<file path="src/rtl/win_pkg.sv">
// Shared types and defaults for the 3x3 window scan path: FSM states,
// RAM-rotation helper and default frame geometry.
package win_pkg;

  localparam int WIN_DATA_WIDTH = 8;
  localparam int WIN_WIDTH      = 10;
  localparam int WIN_HEIGHT     = 8;

  typedef enum logic [1:0] {
    S_IDLE   = 2'd0,
    S_ROW    = 2'd1,
    S_HBLANK = 2'd2,
    S_DONE   = 2'd3
  } state_t;

  // Three line-buffer RAMs rotate 0 -> 1 -> 2 -> 0
  function automatic logic [1:0] rot_next(input logic [1:0] rot);
    return (rot == 2'd2) ? 2'd0 : rot + 2'd1;
  endfunction

endpackage

</file>
<file path="src/rtl/win_tag_pipe.sv">
// Delay line for window-centre tags {valid,x,y}, LAT cycles deep.
// Latency: LAT cycles. No backpressure; synchronous flush clears every stage.
module win_tag_pipe #(
  parameter int LAT = 2,
  parameter int XW  = 4,
  parameter int YW  = 3
) (
  input  logic          clk,
  input  logic          rst_n,
  input  logic          flush,
  input  logic          in_vld,
  input  logic [XW-1:0] in_x,
  input  logic [YW-1:0] in_y,
  output logic          out_vld,
  output logic [XW-1:0] out_x,
  output logic [YW-1:0] out_y
);

  logic [LAT-1:0] vld_q;
  logic [XW-1:0]  x_q [LAT];
  logic [YW-1:0]  y_q [LAT];

  always_ff @(posedge clk or negedge rst_n) begin
    if (!rst_n) begin
      vld_q <= '0;
      for (int i = 0; i < LAT; i++) begin
        x_q[i] <= '0;
        y_q[i] <= '0;
      end
    end else if (flush) begin
      vld_q <= '0;
      for (int i = 0; i < LAT; i++) begin
        x_q[i] <= '0;
        y_q[i] <= '0;
      end
    end else begin
      vld_q[0] <= in_vld;
      x_q[0]   <= in_x;
      y_q[0]   <= in_y;
      for (int i = 1; i < LAT; i++) begin
        vld_q[i] <= vld_q[i-1];
        x_q[i]   <= x_q[i-1];
        y_q[i]   <= y_q[i-1];
      end
    end
  end

  assign out_vld = vld_q[LAT-1];
  assign out_x   = x_q[LAT-1];
  assign out_y   = y_q[LAT-1];

endmodule

</file>
<file path="src/rtl/window_scan_ctrl.sv">
// Raster-scan controller: x/y counters, line-buffer writes, row rotation, centre tags.
// Latency: writes 1 cycle after accept; ctr_valid 1+WIN_LAT cycles after accept.
// Backpressure: s_ready low outside ROW (idle, horizontal blank, done) and during abort.
module window_scan_ctrl
  import win_pkg::*;
#(
  parameter int  DATA_WIDTH = WIN_DATA_WIDTH,
  parameter int  WIDTH      = WIN_WIDTH,
  parameter int  HEIGHT     = WIN_HEIGHT,
  parameter int  HBLANK     = 2,
  parameter int  WIN_LAT    = 2,
  localparam int XW         = $clog2(WIDTH),
  localparam int YW         = $clog2(HEIGHT)
) (
  input  logic                  clk,
  input  logic                  rst_n,
  input  logic                  start,
  input  logic                  abort,
  input  logic                  s_valid,
  output logic                  s_ready,
  input  logic [DATA_WIDTH-1:0] s_data,
  output logic                  lb_wr_en,
  output logic [XW-1:0]         lb_addr,
  output logic [DATA_WIDTH-1:0] lb_wr_data,
  output logic [1:0]            lb_rot,
  output logic                  win_in_valid,
  output logic                  ctr_valid,
  output logic [XW-1:0]         ctr_x,
  output logic [YW-1:0]         ctr_y,
  output logic                  busy,
  output logic                  frame_done
);

  localparam int HW = (HBLANK > 1) ? $clog2(HBLANK) : 1;
  localparam logic [XW-1:0] X_LAST  = XW'(WIDTH - 1);
  localparam logic [YW-1:0] Y_LAST  = YW'(HEIGHT - 1);
  localparam logic [HW-1:0] HB_LAST = HW'((HBLANK > 0) ? HBLANK - 1 : 0);

  state_t        state_q, state_d;
  logic [XW-1:0] x_q, x_d;
  logic [YW-1:0] y_q, y_d;
  logic [1:0]    rot_q, rot_d;
  logic [HW-1:0] hcnt_q, hcnt_d;
  logic          accept;
  logic          tag_vld;
  logic [XW-1:0] tag_x;
  logic [YW-1:0] tag_y;

  // Abort gates the handshake so upstream never loses a pixel to a flushed frame
  assign accept = (state_q == S_ROW) && s_valid && !abort;

  always_comb begin
    state_d = state_q;
    x_d     = x_q;
    y_d     = y_q;
    rot_d   = rot_q;
    hcnt_d  = hcnt_q;
    case (state_q)
      S_IDLE: begin
        if (start) begin
          state_d = S_ROW;
          x_d     = '0;
          y_d     = '0;
          rot_d   = '0;
        end
      end
      S_ROW: begin
        if (accept) begin
          if (x_q == X_LAST) begin
            x_d = '0;
            if (y_q == Y_LAST) begin
              state_d = S_DONE;
            end else begin
              y_d     = y_q + 1'b1;
              rot_d   = rot_next(rot_q);
              hcnt_d  = '0;
              state_d = (HBLANK > 0) ? S_HBLANK : S_ROW;
            end
          end else begin
            x_d = x_q + 1'b1;
          end
        end
      end
      S_HBLANK: begin
        if (hcnt_q == HB_LAST) state_d = S_ROW;
        else                   hcnt_d  = hcnt_q + 1'b1;
      end
      S_DONE:  state_d = S_IDLE;
      default: state_d = S_IDLE;
    endcase
    if (abort) begin
      state_d = S_IDLE;
      x_d     = '0;
      y_d     = '0;
      rot_d   = '0;
      hcnt_d  = '0;
    end
  end

  always_ff @(posedge clk or negedge rst_n) begin
    if (!rst_n) begin
      state_q    <= S_IDLE;
      x_q        <= '0;
      y_q        <= '0;
      rot_q      <= '0;
      hcnt_q     <= '0;
      lb_wr_en   <= 1'b0;
      lb_addr    <= '0;
      lb_wr_data <= '0;
      lb_rot     <= '0;
      tag_vld    <= 1'b0;
      tag_x      <= '0;
      tag_y      <= '0;
    end else begin
      state_q  <= state_d;
      x_q      <= x_d;
      y_q      <= y_d;
      rot_q    <= rot_d;
      hcnt_q   <= hcnt_d;
      lb_wr_en <= accept;
      if (abort) begin
        lb_addr <= '0;
        lb_rot  <= '0;
      end else if (accept) begin
        lb_addr    <= x_q;
        lb_wr_data <= s_data;
        lb_rot     <= rot_q;
      end
      // Pixel (x,y) closes the unpadded window centred one row/column back
      tag_vld <= accept && (x_q >= XW'(2)) && (y_q >= YW'(2));
      tag_x   <= x_q - 1'b1;
      tag_y   <= y_q - 1'b1;
    end
  end

  assign s_ready      = (state_q == S_ROW) && !abort;
  assign win_in_valid = lb_wr_en;
  assign busy         = (state_q != S_IDLE);
  assign frame_done   = (state_q == S_DONE);

  win_tag_pipe #(
    .LAT (WIN_LAT),
    .XW  (XW),
    .YW  (YW)
  ) u_tag_pipe (
    .clk     (clk),
    .rst_n   (rst_n),
    .flush   (abort),
    .in_vld  (tag_vld),
    .in_x    (tag_x),
    .in_y    (tag_y),
    .out_vld (ctr_valid),
    .out_x   (ctr_x),
    .out_y   (ctr_y)
  );

endmodule

</file>
<file path="config.mk">
export PLATFORM = asap7
export DESIGN_NAME = window_scan_ctrl
export DESIGN_NICKNAME = d
export VERILOG_FILES = /design/src/rtl/win_pkg.sv /design/src/rtl/win_tag_pipe.sv /design/src/rtl/window_scan_ctrl.sv
export SDC_FILE = /design/constraint.sdc
export NUM_CORES = 1
export LEC_CHECK = 0
export ABC_AREA = 1
export BUFFER_PORTS_ARGS = -buffer_cell BUFx2_ASAP7_75t_R
export CORE_ASPECT_RATIO = 0.8
export CORE_MARGIN = 1.5
export CORE_UTILIZATION = 62
export CORNER = BC
export CTS_CLUSTER_SIZE = 28
export DETAILED_ROUTE_END_ITERATION = 6
export MAX_ROUTING_LAYER = M5
export PLACE_DENSITY_LB_ADDON = 0.1
export REMOVE_ABC_BUFFERS = 1
export SKIP_CTS_REPAIR_TIMING = 1
export SYNTH_ARGS = -nofsm -noshare
export SYNTH_HDL_FRONTEND = slang
export SYNTH_SLANG_ARGS = --single-unit
</file>
<file path="constraint.sdc">
# times in ps, capacitances in fF
create_clock -name clk -period 260 [get_ports clk]
set_clock_uncertainty 15 [all_clocks]
set_input_delay 52 -clock clk [delete_from_list [all_inputs] [get_ports clk]]
set_output_delay 52 -clock clk [all_outputs]
set_load 2 [all_outputs]
</file>
# --- Word-level counts from Yosys, hierarchy flattened ---
# Index checks and enable logic that the tools add are counted.
# Widths: inputs -> output; s select.
op_classes:
  bitwise: 1
  eq_ne: 11
  n_reduce_logical: 16
  div_mod_pow: 0
  addsub: 6
  mux: 38
  mul: 0
  order_cmp: 2
  shifts: 0
ops:
  columns: ["operator", "count"]
  rows:
  - ["$mux 2", 14]
  - ["$mux 4", 6]
  - ["$mux 3", 5]
  - ["$ne 3x3->1 const B", 4]
  - ["$mux 8", 1]
  - ["$pmux 2 s4", 1]
  - ["$pmux 4 s2", 1]
  - ["$reduce_and 4->1", 2]
  - ["$eq 2x2->1 const B", 3]
  - ["$mux 1", 6]
  - ["$mux 6", 1]
  - ["$pmux 3 s2", 1]
  - ["$reduce_bool 3->1", 2]
  - ["$logic_and 1x1->1", 5]
  - ["$reduce_and 5->1", 1]
  - ["$add 4x1->4 const B", 1]
  - ["$eq 4x4->1 const B", 1]
  - ["$ge 4x2->1 const B", 1]
  - ["$pmux 2 s2", 1]
  - ["$reduce_bool 2->1", 2]
  - ["$sub 4x1->4 const B", 1]
  - ["$add 3x1->3 const B", 1]
  - ["$eq 3x3->1 const B", 1]
  - ["$ge 3x2->1 const B", 1]
  - ["other kinds (11)", 11]
totals:
  elab_cells: 91
  output_inout_bits: 27
  ramBits: 0
  register_bits: 51
  mem_bits_ro: 0
  in_bits: 13
  memories: 0
  latch_bits: 0

# --- Logic depth before layout (Yosys ltp) ---
# Gate-level depths: netlist (run 1).
logic_depth:
  ltp_word: 7
  depth_mapped: 7
  ltp_nobuf: 6

# --- Cells and area by module ---
# A second synthesis (run 1) with hierarchy kept.
unflattened:
  hier_cells: 262
  hier_area_um2: 38.870
by_module_without_submodules:
  columns: ["module", "n_inst", "area_per_inst_um2", "seq_area_each_um2", "cells_per_inst"]
  rows:
  - ["window_scan_ctrl", 1, 29.160, 13.268, 204]
  - ["win_tag_pipe", 1, 9.710, 6.065, 58]

# --- Least setup slack after synthesis (run 1) ---
# OpenSTA, ideal clock, no wires.
synth_path:
  kind: "register -> register"
  start: "reg x_q[0]"
  end: "reg hcnt_q"
  path_buffers: 1
  period_less_slack_ps: 184.1
  setup_time_ps: 14.9
  path_stages_with_launch: 8
  arrival_time_ps: 154.2
  slack_ps: 75.9
  required_time_ps: 230.1
  cell_sequence: "DFFASRHQNx1 -> BUFx2 -> INVx1 -> NAND2x1 -> NOR2x1 -> AOI21x1 -> OAI21x1 -> NAND2x1"
synth_between:
  elab_chain_len: 3
synth_lines:
  columns: ["element", "line", "rtl"]
  rows:
  - ["from (decl)", "window_scan_ctrl.sv:40", "logic [XW-1:0] x_q, x_d;"]
  - ["from (signal assigned)", "window_scan_ctrl.sv:103", "x_q <= '0;"]
  - ["from (signal assigned)", "window_scan_ctrl.sv:116", "x_q <= x_d;"]
  - ["$eq 4x4->1", "window_scan_ctrl.sv:69", "if (x_q == X_LAST) begin"]
  - ["$ne 3x2->1 (no line)", null, null]
  - ["$reduce_and 4->1 (no line)", null, null]
  - ["to (signal assigned)", "window_scan_ctrl.sv:119", "hcnt_q <= hcnt_d;"]
  - ["to (decl)", "window_scan_ctrl.sv:43", "logic [HW-1:0] hcnt_q, hcnt_d;"]
# No other way between the ends.
# A chain may end at the register's enable or synchronous reset.

# --- Worst setup path after layout (run 1) ---
layout_path:
  start: "reg state_q[0]"
  end: "out s_ready"
layout_between:
  elab_chain_len: 2
layout_lines:
  columns: ["element", "line", "rtl"]
  rows:
  - ["from (decl)", "window_scan_ctrl.sv:39", "state_t state_q, state_d;"]
  - ["from (signal assigned)", "window_scan_ctrl.sv:115", "state_q <= state_d;"]
  - ["$eq 2x1->1", "window_scan_ctrl.sv:136", "assign s_ready = (state_q == S_ROW) && !abort;"]
  - ["$logic_and 1x1->1", "window_scan_ctrl.sv:136", null]
  - ["to (decl)", "window_scan_ctrl.sv:20", "output logic s_ready,"]
# No other way between the ends.

==> impl_metrics.json, run 1 <==
{
  "synth.cell_area_um2": 36.0,
  "boundaryPins": 40,
  "gr-usage-all-layers": 0.0801,
  "min_path_type": "primary input to flip-flop",
  "power.switching_w": 0.000322,
  "synth_top_area_cell": "DFFASRHQNx1_ASAP7_75t_R",
  "clkSinkCount": 51,
  "fillers": 308,
  "worstPathRequired_ps": 193,
  "diodes": 0,
  "wl_m2_um": 217,
  "floorplan.die.height_um": 9.81,
  "htree_levels": 2,
  "ys_top_cells_by_area": "DFFASRHQNx1_ASAP7_75t_R 54%, NOR2x1_ASAP7_75t_R 9.0%, OAI21x1_ASAP7_75t_R 6.5%, INVx1_ASAP7_75t_R 5.2%, NAND2x1_ASAP7_75t_R 4.6%",
  "synth.avg_cell_area_um2": 0.152,
  "max-cap-violations": 0,
  "highest_attainable_clock_frequency_mhz": 4000,
  "clk_path_buf_depth": 2,
  "min-delay-start": "s_data[2]",
  "dr.first_iter.drc_count": 65,
  "m3_wirelength_um": 256,
  "hpwlAfterDp_um": 416,
  "critPathMaxStageDelay_ps": 59,
  "setup.reg_to_reg.worst_slack_ps": 48,
  "finalSetupViolCount": 0,
  "synth.distinct_cells": 28,
  "buffer_cell_driving_the_clock_tree_root": "BUFx2_ASAP7_75t_R",
  "grt.overflow.total": 0,
  "cts_made_buffers": 5,
  "setup.worst_path.class": "flip-flop to output port",
  "grt_setup_unrepaired": "false",
  "route.final.wire_length_um": 545,
  "dieArea_um2": 113,
  "sum_of_negative_setup_slack_ps": 0,
  "postSynthCellCount": 236,
  "worstPathCellList": "NOR2x2 -> NAND2x2 -> INVx2 -> BUFx2",
  "final_area_um2": 42.0,
  "yosysWarnings": 1,
  "worst-r2r-cell-count": 6,
  "static_leak_nw": 17.8,
  "power.clock.fraction": 0.177,
  "ys_seq_elements": 51,
  "power_frac_comb": 0.365,
  "antenna_violating_nets_post_route": 0,
  "timing.hold.ws_ps": 3.27,
  "worst_r2r_startpoint": "state_q[1]$_DFFE_PN0P_",
  "gp_congestion": 0.536,
  "slew_violations": 0,
  "min_period_over_period": 0.961,
  "routed-wl-m4_um": 51,
  "drtPass1Iterations": 3,
  "grt_start_max_net_pins": 52,
  "cts_tree": "done",
  "chipWidth_um": 11.5,
  "vias_in_the_first_global_route": 1974,
  "yosysSeqAreaShare": 0.537,
  "placement.io_buffers": 39,
  "finalHoldViolCount": 0,
  "start_util": 0.655,
  "worst_slew_pin_slew_ps": 165,
  "outcome": "complete, no violations",
  "irDropWorstVdd_uv": 4760,
  "power-per-cell-area_nw_per_um2": 19700,
  "dr_total_vias": 2105,
  "max-slew-margin-rel": 0.485,
  "drt-wirelength-per-cell_um": 1.47,
  "synth_largest_type_area_fraction": 0.537,
  "layout-drive-gt1-share": 0.226,
  "power_switching_share": 0.389,
  "hold_path_depth": 2,
  "postPlaceCellArea_um2": 40.8,
  "internal_power_w": 0.000506,
  "critical_path.slowest_cell": "DFFASRHQNx1_ASAP7_75t_R",
  "post-route-drc-count": 0,
  "timing.critical_path.from_type": "flip-flop",
  "flow.area_growth_from_synthesis_pct": 16.7,
  "grt_pass1_wl_um": 919,
  "clkLatencyLatePin_ps": 42,
  "layout_nets": 335,
  "fin_crit_ps": 250,
  "endpoint_class_of_the_critical_path": "output port",
  "worstHoldEndpoint": "lb_wr_data[2]$_DFFE_PN0P_",
  "design.core.area_um2": 54.9,
  "seqPwrFrac": 0.458,
  "mostFrequentLayoutCells": "51 x DFFASRHQNx1_ASAP7_75t_R, 51 x TIEHIx1_ASAP7_75t_R, 44 x BUFx2_ASAP7_75t_R",
  "worst_flop_to_flop_path_endpoint": "x_q[3]$_DFFE_PN0P_",
  "clk_pin_slew_worst_paths_ps": 34,
  "core.rowCount": 24,
  "worst-endpoint-arrival_ps": 183,
  "critPathMaxFanout": 9,
  "vias_per_cell": 5.67
}
[state kept, by name (all words and copies together), names as in the netlist, 2 cells and up]
register / count
lb_addr: 4
lb_rot: 2
u_tag_pipe.y_q: 3
state_q: 2
u_tag_pipe.vld_q: 2
lb_wr_data: 8
rot_q: 2
tag_y: 3
u_tag_pipe.x_q: 4
u_tag_pipe.out_y: 3
u_tag_pipe.out_x: 4
tag_x: 4
y_q: 3
x_q: 4
[synth_stat cells]
cell and number:
DFFASRHQNx1_ASAP7_75t_R 51, INVx1_ASAP7_75t_R 43, NOR2x1_ASAP7_75t_R 37, OAI21x1_ASAP7_75t_R 20
NAND2x1_ASAP7_75t_R 19, AO21x1_ASAP7_75t_R 12, BUFx2_ASAP7_75t_R 12, OAI22x1_ASAP7_75t_R 6
NAND3x1_ASAP7_75t_R 4, AND2x2_ASAP7_75t_R 3, AOI21x1_ASAP7_75t_R 3, XOR2x2_ASAP7_75t_R 3
BUFx12f_ASAP7_75t_R 2, BUFx3_ASAP7_75t_R 2, INVx2_ASAP7_75t_R 2, NAND2x2_ASAP7_75t_R 2
NOR2x2_ASAP7_75t_R 2, OA21x2_ASAP7_75t_R 2, OR5x1_ASAP7_75t_R 2, AO31x2_ASAP7_75t_R 1
BUFx4f_ASAP7_75t_R 1, BUFx6f_ASAP7_75t_R 1, NOR3x1_ASAP7_75t_R 1, OA211x2_ASAP7_75t_R 1
OR2x2_ASAP7_75t_R 1, OR3x1_ASAP7_75t_R 1, TIEHIx1_ASAP7_75t_R 1, XNOR2x2_ASAP7_75t_R 1
[metal layers]
metal / vias up / track usage / part of all wire
M1: 829 / - / -
M2: 1150 / 0.140 / 0.40
M3: 104 / 0.114 / 0.47
M4: 22 / 0.0276 / 0.094
M5: 0 / 0.0214 / 0.037
M6: 0 / - / 0
M7: - / - / 0
[power by group through the flow]
| stage | combinational, W | clock [W] | sequential [W] |
|---|---|---|---|
| 2_1_floorplan | 0.000214 | 0 | 0.000386 |
| 3_3_place_gp | 0.000285 | 0 | 0.000389 |
| 6_report | 0.000302 | 0.000147 | 0.000380 |
| 3_5_place_dp | 0.000289 | 0 | 0.000391 |
| 4_1_cts | 0.000289 | 0.000148 | 0.000383 |
| 5_1_grt | 0.000320 | 0.000156 | 0.000384 |
[worst max path at each step]
stage | start | end | cells past startpoint
finish | state_q[0]$_DFFE_PN0P_ | s_ready | 4
global route | state_q[0]$_DFFE_PN0P_ | s_ready | 4
CTS | state_q[1]$_DFFE_PN0P_ | s_ready | 3
detailed placement | abort | s_ready | 5
global placement | abort | s_ready | 5
floorplan | state_q[0]$_DFFE_PN0P_ | lb_addr[0]$_DFFE_PN0P_ | 6
[critical path, delay by kind of cell, from the launching register on]
kind / cells / cell delay (ps)
flip-flops: 1 / 59
buffers and inverters: 2 / 40
AND/OR/NAND/NOR: 2 / 40
[stage by stage]
step	util	total power [W]	instances	worst slack (ps)
after floorplan	-	0.000600	268	33.5
after global placement	0.743	0.000674	358	42.8
after detailed placement	0.743	0.000680	358	41.8
after CTS	0.756	0.000821	366	-6.25
after global routing	0.764	0.000860	371	1.01
final	0.764	0.000829	371	10.1
[kinds of logic after synthesis]
logic type                Yosys count  synth area share
and+or+nand+nor                    72             0.193
buffers and inverters              63             0.107
DFF                                51             0.537
xor gates and xnor gates            4            0.0178
other                               1           0.00122
AOI/OAI and AO/OA                  45             0.143
[final cells by class]
class	count	area (um^2)	area share
multi-input combinational	121	12.8	0.304
tap	48	1.40	0.0333
tie	51	2.23	0.0531
inverter	45	2.00	0.0476
timing repair buffer	47	3.54	0.0844
clock inverter	2	0.175	0.00417
sequential	51	19.3	0.461
clock buffer	6	0.539	0.0129
(Power assumes the default switching activity.)
==> run 2: changes to the inputs <==
--- a/config.mk
+++ b/config.mk
@@ -5,11 +5,10 @@
 export SDC_FILE = /design/constraint.sdc
 export NUM_CORES = 1
 export LEC_CHECK = 0
-export ABC_AREA = 1
 export BUFFER_PORTS_ARGS = -buffer_cell BUFx2_ASAP7_75t_R
 export CORE_ASPECT_RATIO = 0.8
 export CORE_MARGIN = 1.5
-export CORE_UTILIZATION = 62
+export CORE_UTILIZATION = 61
 export CORNER = BC
 export CTS_CLUSTER_SIZE = 28
 export DETAILED_ROUTE_END_ITERATION = 6
==> run 2 against run 1 <==
First-iteration DRC count increased by 51%. Sequential share of layout area rose by 2.4 points. Via count decreased by 2.8%. Core utilization is 2.4 points lower. Combinational power fell by 50%. Non-clock buffer count decreased by 4. Routed wire length down 2.9%. Synthesized cell count is 10% lower. Setup slack improved by 8.0 ps. Critical path type unchanged. Largest cell class unchanged.
==> impl_metrics.json, run 2 <==
{
  "outcome": "complete, no violations",
  "async_reset_ff_frac": 1.00,
  "layout-drive-gt1-share": 0.307,
  "core.rowCount": 24,
  "worst-r2r-cell-count": 6,
  "layout_nets": 305,
  "route.final.wire_length_um": 529,
  "synth-main-ff-cell": "DFFASRHQNx1_ASAP7_75t_R",
  "seq_area_um2": 19.3,
  "dr_total_vias": 2047,
  "post-synth-top-count-cell": "DFFASRHQNx1_ASAP7_75t_R",
  "mostFrequentLayoutCells": "51 x DFFASRHQNx1_ASAP7_75t_R, 51 x TIEHIx1_ASAP7_75t_R, 44 x BUFx2_ASAP7_75t_R",
  "ys_top_cells_by_area": "DFFASRHQNx1_ASAP7_75t_R 57%, NOR2x1_ASAP7_75t_R 4.6%, INVx1_ASAP7_75t_R 4.1%, BUFx2_ASAP7_75t_R 3.6%, AND2x4_ASAP7_75t_R 3.0%",
  "start_util": 0.634,
  "worst_setup_path_startpoint": "state_q[0]$_DFFE_PN0P_",
  "grt_start_max_net_pins": 52,
  "grt_pass1_wl_um": 878,
  "diodes": 0,
  "synth.avg_cell_area_um2": 0.161,
  "synthTopCellsByCount": "51 x DFFASRHQNx1_ASAP7_75t_R, 32 x INVx1_ASAP7_75t_R, 18 x NOR2x1_ASAP7_75t_R, 17 x BUFx2_ASAP7_75t_R, 10 x OR3x1_ASAP7_75t_R",
  "htree_levels": 2,
  "final_cell_count_without_fillers": 341,
  "placement.io_buffers": 39,
  "routed-wl-m4_um": 57,
  "critPathMaxFanout": 7,
  "gr-usage-all-layers": 0.0799,
  "flow.area_growth_from_synthesis_pct": 16.9,
  "irDropWorstVdd_uv": 3450,
  "worst_slew_pin_slew_ps": 164,
  "design.core.area_um2": 53.9,
  "hpwlAfterDp_um": 387,
  "yosysWarnings": 1,
  "fin_crit_ps": 242,
  "ys_seq_elements": 51,
  "buffer_cell_driving_the_clock_tree_root": "BUFx2_ASAP7_75t_R",
  "sum_of_negative_setup_slack_ps": 0,
  "worstPathRequired_ps": 193,
  "postSynthCellCount": 212,
  "critical_path.n_buffers_inverters": 2,
  "yosysSeqAreaShare": 0.566,
  "endpoint_class_of_the_critical_path": "output port",
  "static_leak_nw": 17.5,
  "grt_setup_unrepaired": "false",
  "antenna_violating_nets_post_route": 0,
  "power-per-cell-area_nw_per_um2": 14100,
  "flip_flop_count_of_the_largest_register_after_layout": 8,
  "m3_wirelength_um": 281,
  "worstPathCellList": "OR3x2 -> INVx6 -> BUFx2",
  "dr.first_iter.drc_count": 98,
  "min_path_type": "primary input to flip-flop",
  "synth.distinct_cells": 36,
  "synth_largest_type_area_fraction": 0.566,
  "finalCoreUtilization": 0.741,
  "floorplan.die.height_um": 9.69,
  "worst_flop_to_flop_path_endpoint": "x_q[2]$_DFFE_PN0P_",
  "drt-wirelength-per-cell_um": 1.55,
  "clkSinkCount": 51,
  "cp_num_cells": 3,
  "setup.worst_path.class": "flip-flop to output port",
  "fillers": 283,
  "max-slew-margin-rel": 0.488,
  "highest_attainable_clock_frequency_mhz": 4130,
  "clk_path_buf_depth": 2,
  "synth.cell_area_um2": 34.1,
  "count_of_placed_standard_cells_including_taps": 333,
  "setup.reg_to_reg.worst_slack_ps": 39,
  "synth_top_area_cell": "DFFASRHQNx1_ASAP7_75t_R",
  "chipWidth_um": 11.4,
  "critPathCapture": "s_ready",
  "clkLatencyLatePin_ps": 42,
  "cts_tree": "done",
  "max-cap-violations": 0,
  "finalSetupViolCount": 0,
  "clk_pin_slew_worst_paths_ps": 34,
  "boundaryPins": 40,
  "min_period_over_period": 0.930,
  "regMostFlops": "lb_wr_data",
  "worst-endpoint-arrival_ps": 175,
  "cts_made_buffers": 5,
  "multi_input_comb_area_um2": 11.3,
  "vias_per_cell": 6.00,
  "dieArea_um2": 110,
  "critical_path.slowest_cell": "DFFASRHQNx1_ASAP7_75t_R",
  "grt.overflow.total": 0,
  "post-route-drc-count": 0,
  "wl_m2_um": 160,
  "finalHoldViolCount": 0,
  "timing.critical_path.from_type": "flip-flop",
  "worst_r2r_startpoint": "state_q[0]$_DFFE_PN0P_",
  "drtPass1Iterations": 3,
  "slew_violations": 0,
  "gp_congestion": 0.533,
  "top_sig_layer": "M5",
  "timing.critical_path.max_delay_family": "flip-flops",
  "vias_in_the_first_global_route": 1975,
  "critPathMaxStageDelay_ps": 61
}
[run 2: cell count changes in the layout (fill, tap and decap cells not counted), moves of 5 or more]
| cell | before | now |
|---|---|---|
| OAI22x1_ASAP7_75t_R | 6 | 1 |
| INVx1_ASAP7_75t_R | 43 | 32 |
| OR4x1_ASAP7_75t_R | 0 | 5 |
| NOR2x1_ASAP7_75t_R | 37 | 18 |
| OAI21x1_ASAP7_75t_R | 20 | 8 |
| OR3x1_ASAP7_75t_R | 1 | 10 |
| AO21x2_ASAP7_75t_R | 0 | 7 |
| AND2x4_ASAP7_75t_R | 0 | 7 |
| NAND2x1_ASAP7_75t_R | 19 | 3 |
[run 2: how the worst min path moves through the flow]
stage               cells after the start                       endpoint  slack, ps                        start
detailed placement                      1    u_tag_pipe.x_q[4]$_DFF_PN0_         18           tag_x[0]$_DFF_PN0_
global route                            2      lb_wr_data[2]$_DFFE_PN0P_          3                    s_data[2]
floorplan                               1  u_tag_pipe.out_x[0]$_DFF_PN0_         18  u_tag_pipe.x_q[4]$_DFF_PN0_
finish                                  2      lb_wr_data[2]$_DFFE_PN0P_          6                    s_data[2]
global placement                        1  u_tag_pipe.out_x[3]$_DFF_PN0_         18  u_tag_pipe.x_q[7]$_DFF_PN0_
CTS                                     2      lb_wr_data[6]$_DFFE_PN0P_          5                    s_data[6]
[run 2: layout make-up]
class / count / area share
inverters: 35 / 0.0427
flip-flops and latches: 51 / 0.484
well taps: 48 / 0.0351
tie cells: 51 / 0.0559
repair buffers: 43 / 0.0800
clock buffers: 6 / 0.0135
clock inverters: 2 / 0.00438
multi-input cells: 105 / 0.284
[run 2: kinds of logic (layout without fill, tap and decap cells)]
kind of cell / after synthesis / in the layout / share of synthesized area
flip-flops: 51 / 51 / 0.566
AO/OA/AOI/OAI: 39 / 39 / 0.126
buffers and inverters: 55 / 86 / 0.101
other: 1 / 51 / 0.00128
AND/OR/NAND/NOR: 61 / 61 / 0.182
XOR/XNOR: 5 / 5 / 0.0235
[run 2: where the power goes]
group          switching, W  total [W]  internal (W)
clock network     0.0000971   0.000147     0.0000497
logic             0.0000821   0.000150     0.0000684
registers         0.0000145   0.000266      0.000251
total              0.000194   0.000563      0.000369
[run 2: through the flow]
step,cell area (um^2),setup slack [ps],power [W],hold WS [ps]
floorplan,34.6,18.6,0.000372,17.5
global placement,39.2,43.1,0.000421,17.6
detailed placement,39.2,41.9,0.000424,18.1
CTS,39.9,17.4,0.000565,5.36
global route,39.9,12.2,0.000581,2.94
finish,39.9,18.1,0.000563,6.07
[run 2: per-layer routing]
metal	GRT usage	up-vias
M1	-	773
M2	0.125	1115
M3	0.125	127
M4	0.0279	32
M5	0.0232	0
M6	-	0
M7	-	-
==> run 3: changes to the inputs <==
==> constraint.sdc (replaced) <==
# times in ps, capacitances in fF
create_clock -name clk -period 260 [get_ports clk]
set_clock_uncertainty 15 [all_clocks]
set_input_delay 26 -clock clk [delete_from_list [all_inputs] [get_ports clk]]
set_output_delay 26 -clock clk [all_outputs]
set_load 2 [all_outputs]
==> run 3 against run 2 <==
Register-to-register slack worse by 27 ps. Setup slack got worse by 7.0 ps. Fmax shrank 2.8%. Power rose by 0.81%. Global-route usage is 0.57 points lower. Via count is 1.7% higher. Die area stayed put. Clock-buffer cell count did not move. First-iteration DRC count decreased by 23%. Largest cell class unchanged.
==> impl_metrics.json, run 3 (same netlist as run 2, synthesis figures left out) <==
{
  "worst-endpoint-arrival_ps": 261,
  "gr-usage-all-layers": 0.0742,
  "antenna_violating_nets_post_route": 0,
  "highest_attainable_clock_frequency_mhz": 4020,
  "flow.area_growth_from_synthesis_pct": 19.3,
  "routed-wl-m4_um": 52,
  "power-per-cell-area_nw_per_um2": 13900,
  "core.rowCount": 24,
  "worst_flop_to_flop_path_endpoint": "rot_q[1]$_DFFE_PN0P_",
  "power.switching_w": 0.000189,
  "max-slew-margin-rel": 0.489,
  "power_switching_share": 0.333,
  "dr_total_vias": 2082,
  "grt.overflow.total": 0,
  "cts_tree": "done",
  "grt_setup_unrepaired": "false",
  "drt-wirelength-per-cell_um": 1.47,
  "layout-drive-gt1-share": 0.332,
  "worst_path_most_repeated_cell": "NAND2x2_ASAP7_75t_R",
  "grt_pass1_wl_um": 824,
  "drtPass1Iterations": 3,
  "min-delay-start": "s_data[5]",
  "critPathMaxStageDelay_ps": 61,
  "vias_in_the_first_global_route": 1862,
  "critical_path.slowest_cell": "DFFASRHQNx1_ASAP7_75t_R",
  "worst_r2r_startpoint": "state_q[0]$_DFFE_PN0P_",
  "multi_input_comb_area_um2": 11.3,
  "outcome": "complete, no violations",
  "grt_start_max_net_pins": 52,
  "slew_violations": 0,
  "timing.critical_path.from_type": "flip-flop",
  "clk_pin_slew_worst_paths_ps": 34,
  "worstHoldEndpoint": "lb_wr_data[5]$_DFFE_PN0P_",
  "dieArea_um2": 110,
  "htree_levels": 2,
  "seq_area_um2": 19.3,
  "critPathMaxFanout": 18,
  "clkLatencyLatePin_ps": 42,
  "route.final.wire_length_um": 517,
  "final_common_cell": "BUFx2_ASAP7_75t_R",
  "finalHoldViolCount": 0,
  "hpwlAfterDp_um": 352,
  "regMostFlops": "lb_wr_data",
  "static_leak_nw": 18.0,
  "fin_crit_ps": 249,
  "worstPathCellList": "OR3x2 -> INVx6 -> NAND2x2 -> INVx5 -> AND3x4 -> NAND2x2 -> OAI22x1",
  "post-route-drc-count": 0,
  "worstPathRequired_ps": 272,
  "fillers": 265,
  "chipWidth_um": 11.4,
  "placement.io_buffers": 39,
  "clk_path_buf_depth": 2,
  "clkSinkCount": 51,
  "buffer_cell_driving_the_clock_tree_root": "BUFx2_ASAP7_75t_R",
  "boundaryPins": 40,
  "final_cell_count_without_fillers": 352,
  "irDropWorstVdd_uv": 3130,
  "setup.worst_path.class": "flip-flop to flip-flop",
  "setup.reg_to_reg.worst_slack_ps": 11,
  "layout_nets": 317,
  "finalSetupViolCount": 0,
  "seqPwrFrac": 0.468,
  "design.core.area_um2": 53.9,
  "min_path_type": "primary input to flip-flop",
  "sum_of_negative_setup_slack_ps": 0,
  "flip_flop_count_of_the_largest_register_after_layout": 8,
  "max-cap-violations": 0,
  "cts_made_buffers": 5,
  "power.clock.fraction": 0.263,
  "mostFrequentLayoutCells": "57 x BUFx2_ASAP7_75t_R, 51 x DFFASRHQNx1_ASAP7_75t_R, 51 x TIEHIx1_ASAP7_75t_R",
  "hold_path_depth": 4,
  "dr.first_iter.drc_count": 75,
  "worst_slew_pin_slew_ps": 163,
  "m3_wirelength_um": 258,
  "endpoint_class_of_the_critical_path": "flip-flop",
  "start_util": 0.634,
  "worst-r2r-cell-count": 7,
  "diodes": 0,
  "floorplan.die.height_um": 9.69,
  "power_frac_comb": 0.269,
  "vias_per_cell": 5.91,
  "critical_path.n_buffers_inverters": 2,
  "wl_m2_um": 172,
  "count_of_placed_standard_cells_including_taps": 332,
  "timing.critical_path.max_delay_family": "simple AND/OR/NAND/NOR gates",
  "gp_congestion": 0.538,
  "min_period_over_period": 0.957,
  "finalCoreUtilization": 0.756,
  "internal_power_w": 0.000379
}
==> run 3: cell types whose count changed in the layout (fill, tap and decap cells not counted), sizes merged <==
| cell | change |
|---|---|
| INV | -1 |
| BUF | +12 |
==> run 3: per-layer routing <==
metal	vias to the layer above	part of all wire	GRT usage
M4	31	0.10	0.0234
M1	796	-	-
M7	-	0	-
M5	0	0.066	0.0312
M6	0	0	-
M2	1124	0.33	0.119
M3	131	0.50	0.108
==> run 3: final cells by class <==
cell class                      instances  area share
Clock buffer                            6      0.0147
Clock inverter                          1     0.00250
Inverter                               35      0.0419
Multi-Input combinational cell        105       0.278
Sequential cell                        51       0.474
Tap cell                               48      0.0343
Tie cell                               51      0.0547
Timing Repair Buffer                   55      0.0995
==> run 3: power by group through the flow <==
stage | Clock, W | Sequential, W | Combinational (W)
finish | 0.000149 | 0.000265 | 0.000153
global route | 0.000158 | 0.000267 | 0.000161
CTS | 0.000152 | 0.000266 | 0.000149
detailed placement | 0 | 0.000273 | 0.000149
global placement | 0 | 0.000272 | 0.000148
floorplan | 0 | 0.000272 | 0.000100
==> run 3: stage by stage <==
stage / hold slack, ps / area (um^2) / total power [W] / setup slack [ps]
after floorplan: -5.90 / 34.6 / 0.000372 / 18.6
after global placement: 17.7 / 39.1 / 0.000420 / 25.7
after detailed placement: 18.1 / 39.1 / 0.000421 / 22.5
after CTS: -19.4 / 39.8 / 0.000567 / 14.7
after global routing: 1.00 / 40.8 / 0.000586 / 2.95
final: 2.85 / 40.8 / 0.000568 / 11.2
==> run 3: worst reg2reg max path: stages, from the launching register on <==
cell and delay [ps]:
DFFASRHQNx1_ASAP7_75t_R 61, OR3x2_ASAP7_75t_R 43, INVx6_ASAP7_75t_R 12, NAND2x2_ASAP7_75t_R 24, INVx5_ASAP7_75t_R 31, AND3x4_ASAP7_75t_R 29, NAND2x2_ASAP7_75t_R 8, OAI22x1_ASAP7_75t_R 11
==> run 3: worst max path at each step <==
stage                                       from              endpoint  slack [ps]  cells after the start
after floorplan           state_q[1]$_DFFE_PN0P_  rot_q[1]$_DFFE_PN0P_          19                      8
after global placement    state_q[0]$_DFFE_PN0P_  rot_q[1]$_DFFE_PN0P_          26                      7
after detailed placement  state_q[0]$_DFFE_PN0P_  rot_q[1]$_DFFE_PN0P_          23                      7
after CTS                 state_q[0]$_DFFE_PN0P_  rot_q[1]$_DFFE_PN0P_          15                      7
after global routing      state_q[0]$_DFFE_PN0P_  rot_q[1]$_DFFE_PN0P_           3                      7
final                     state_q[0]$_DFFE_PN0P_  rot_q[1]$_DFFE_PN0P_          11                      7
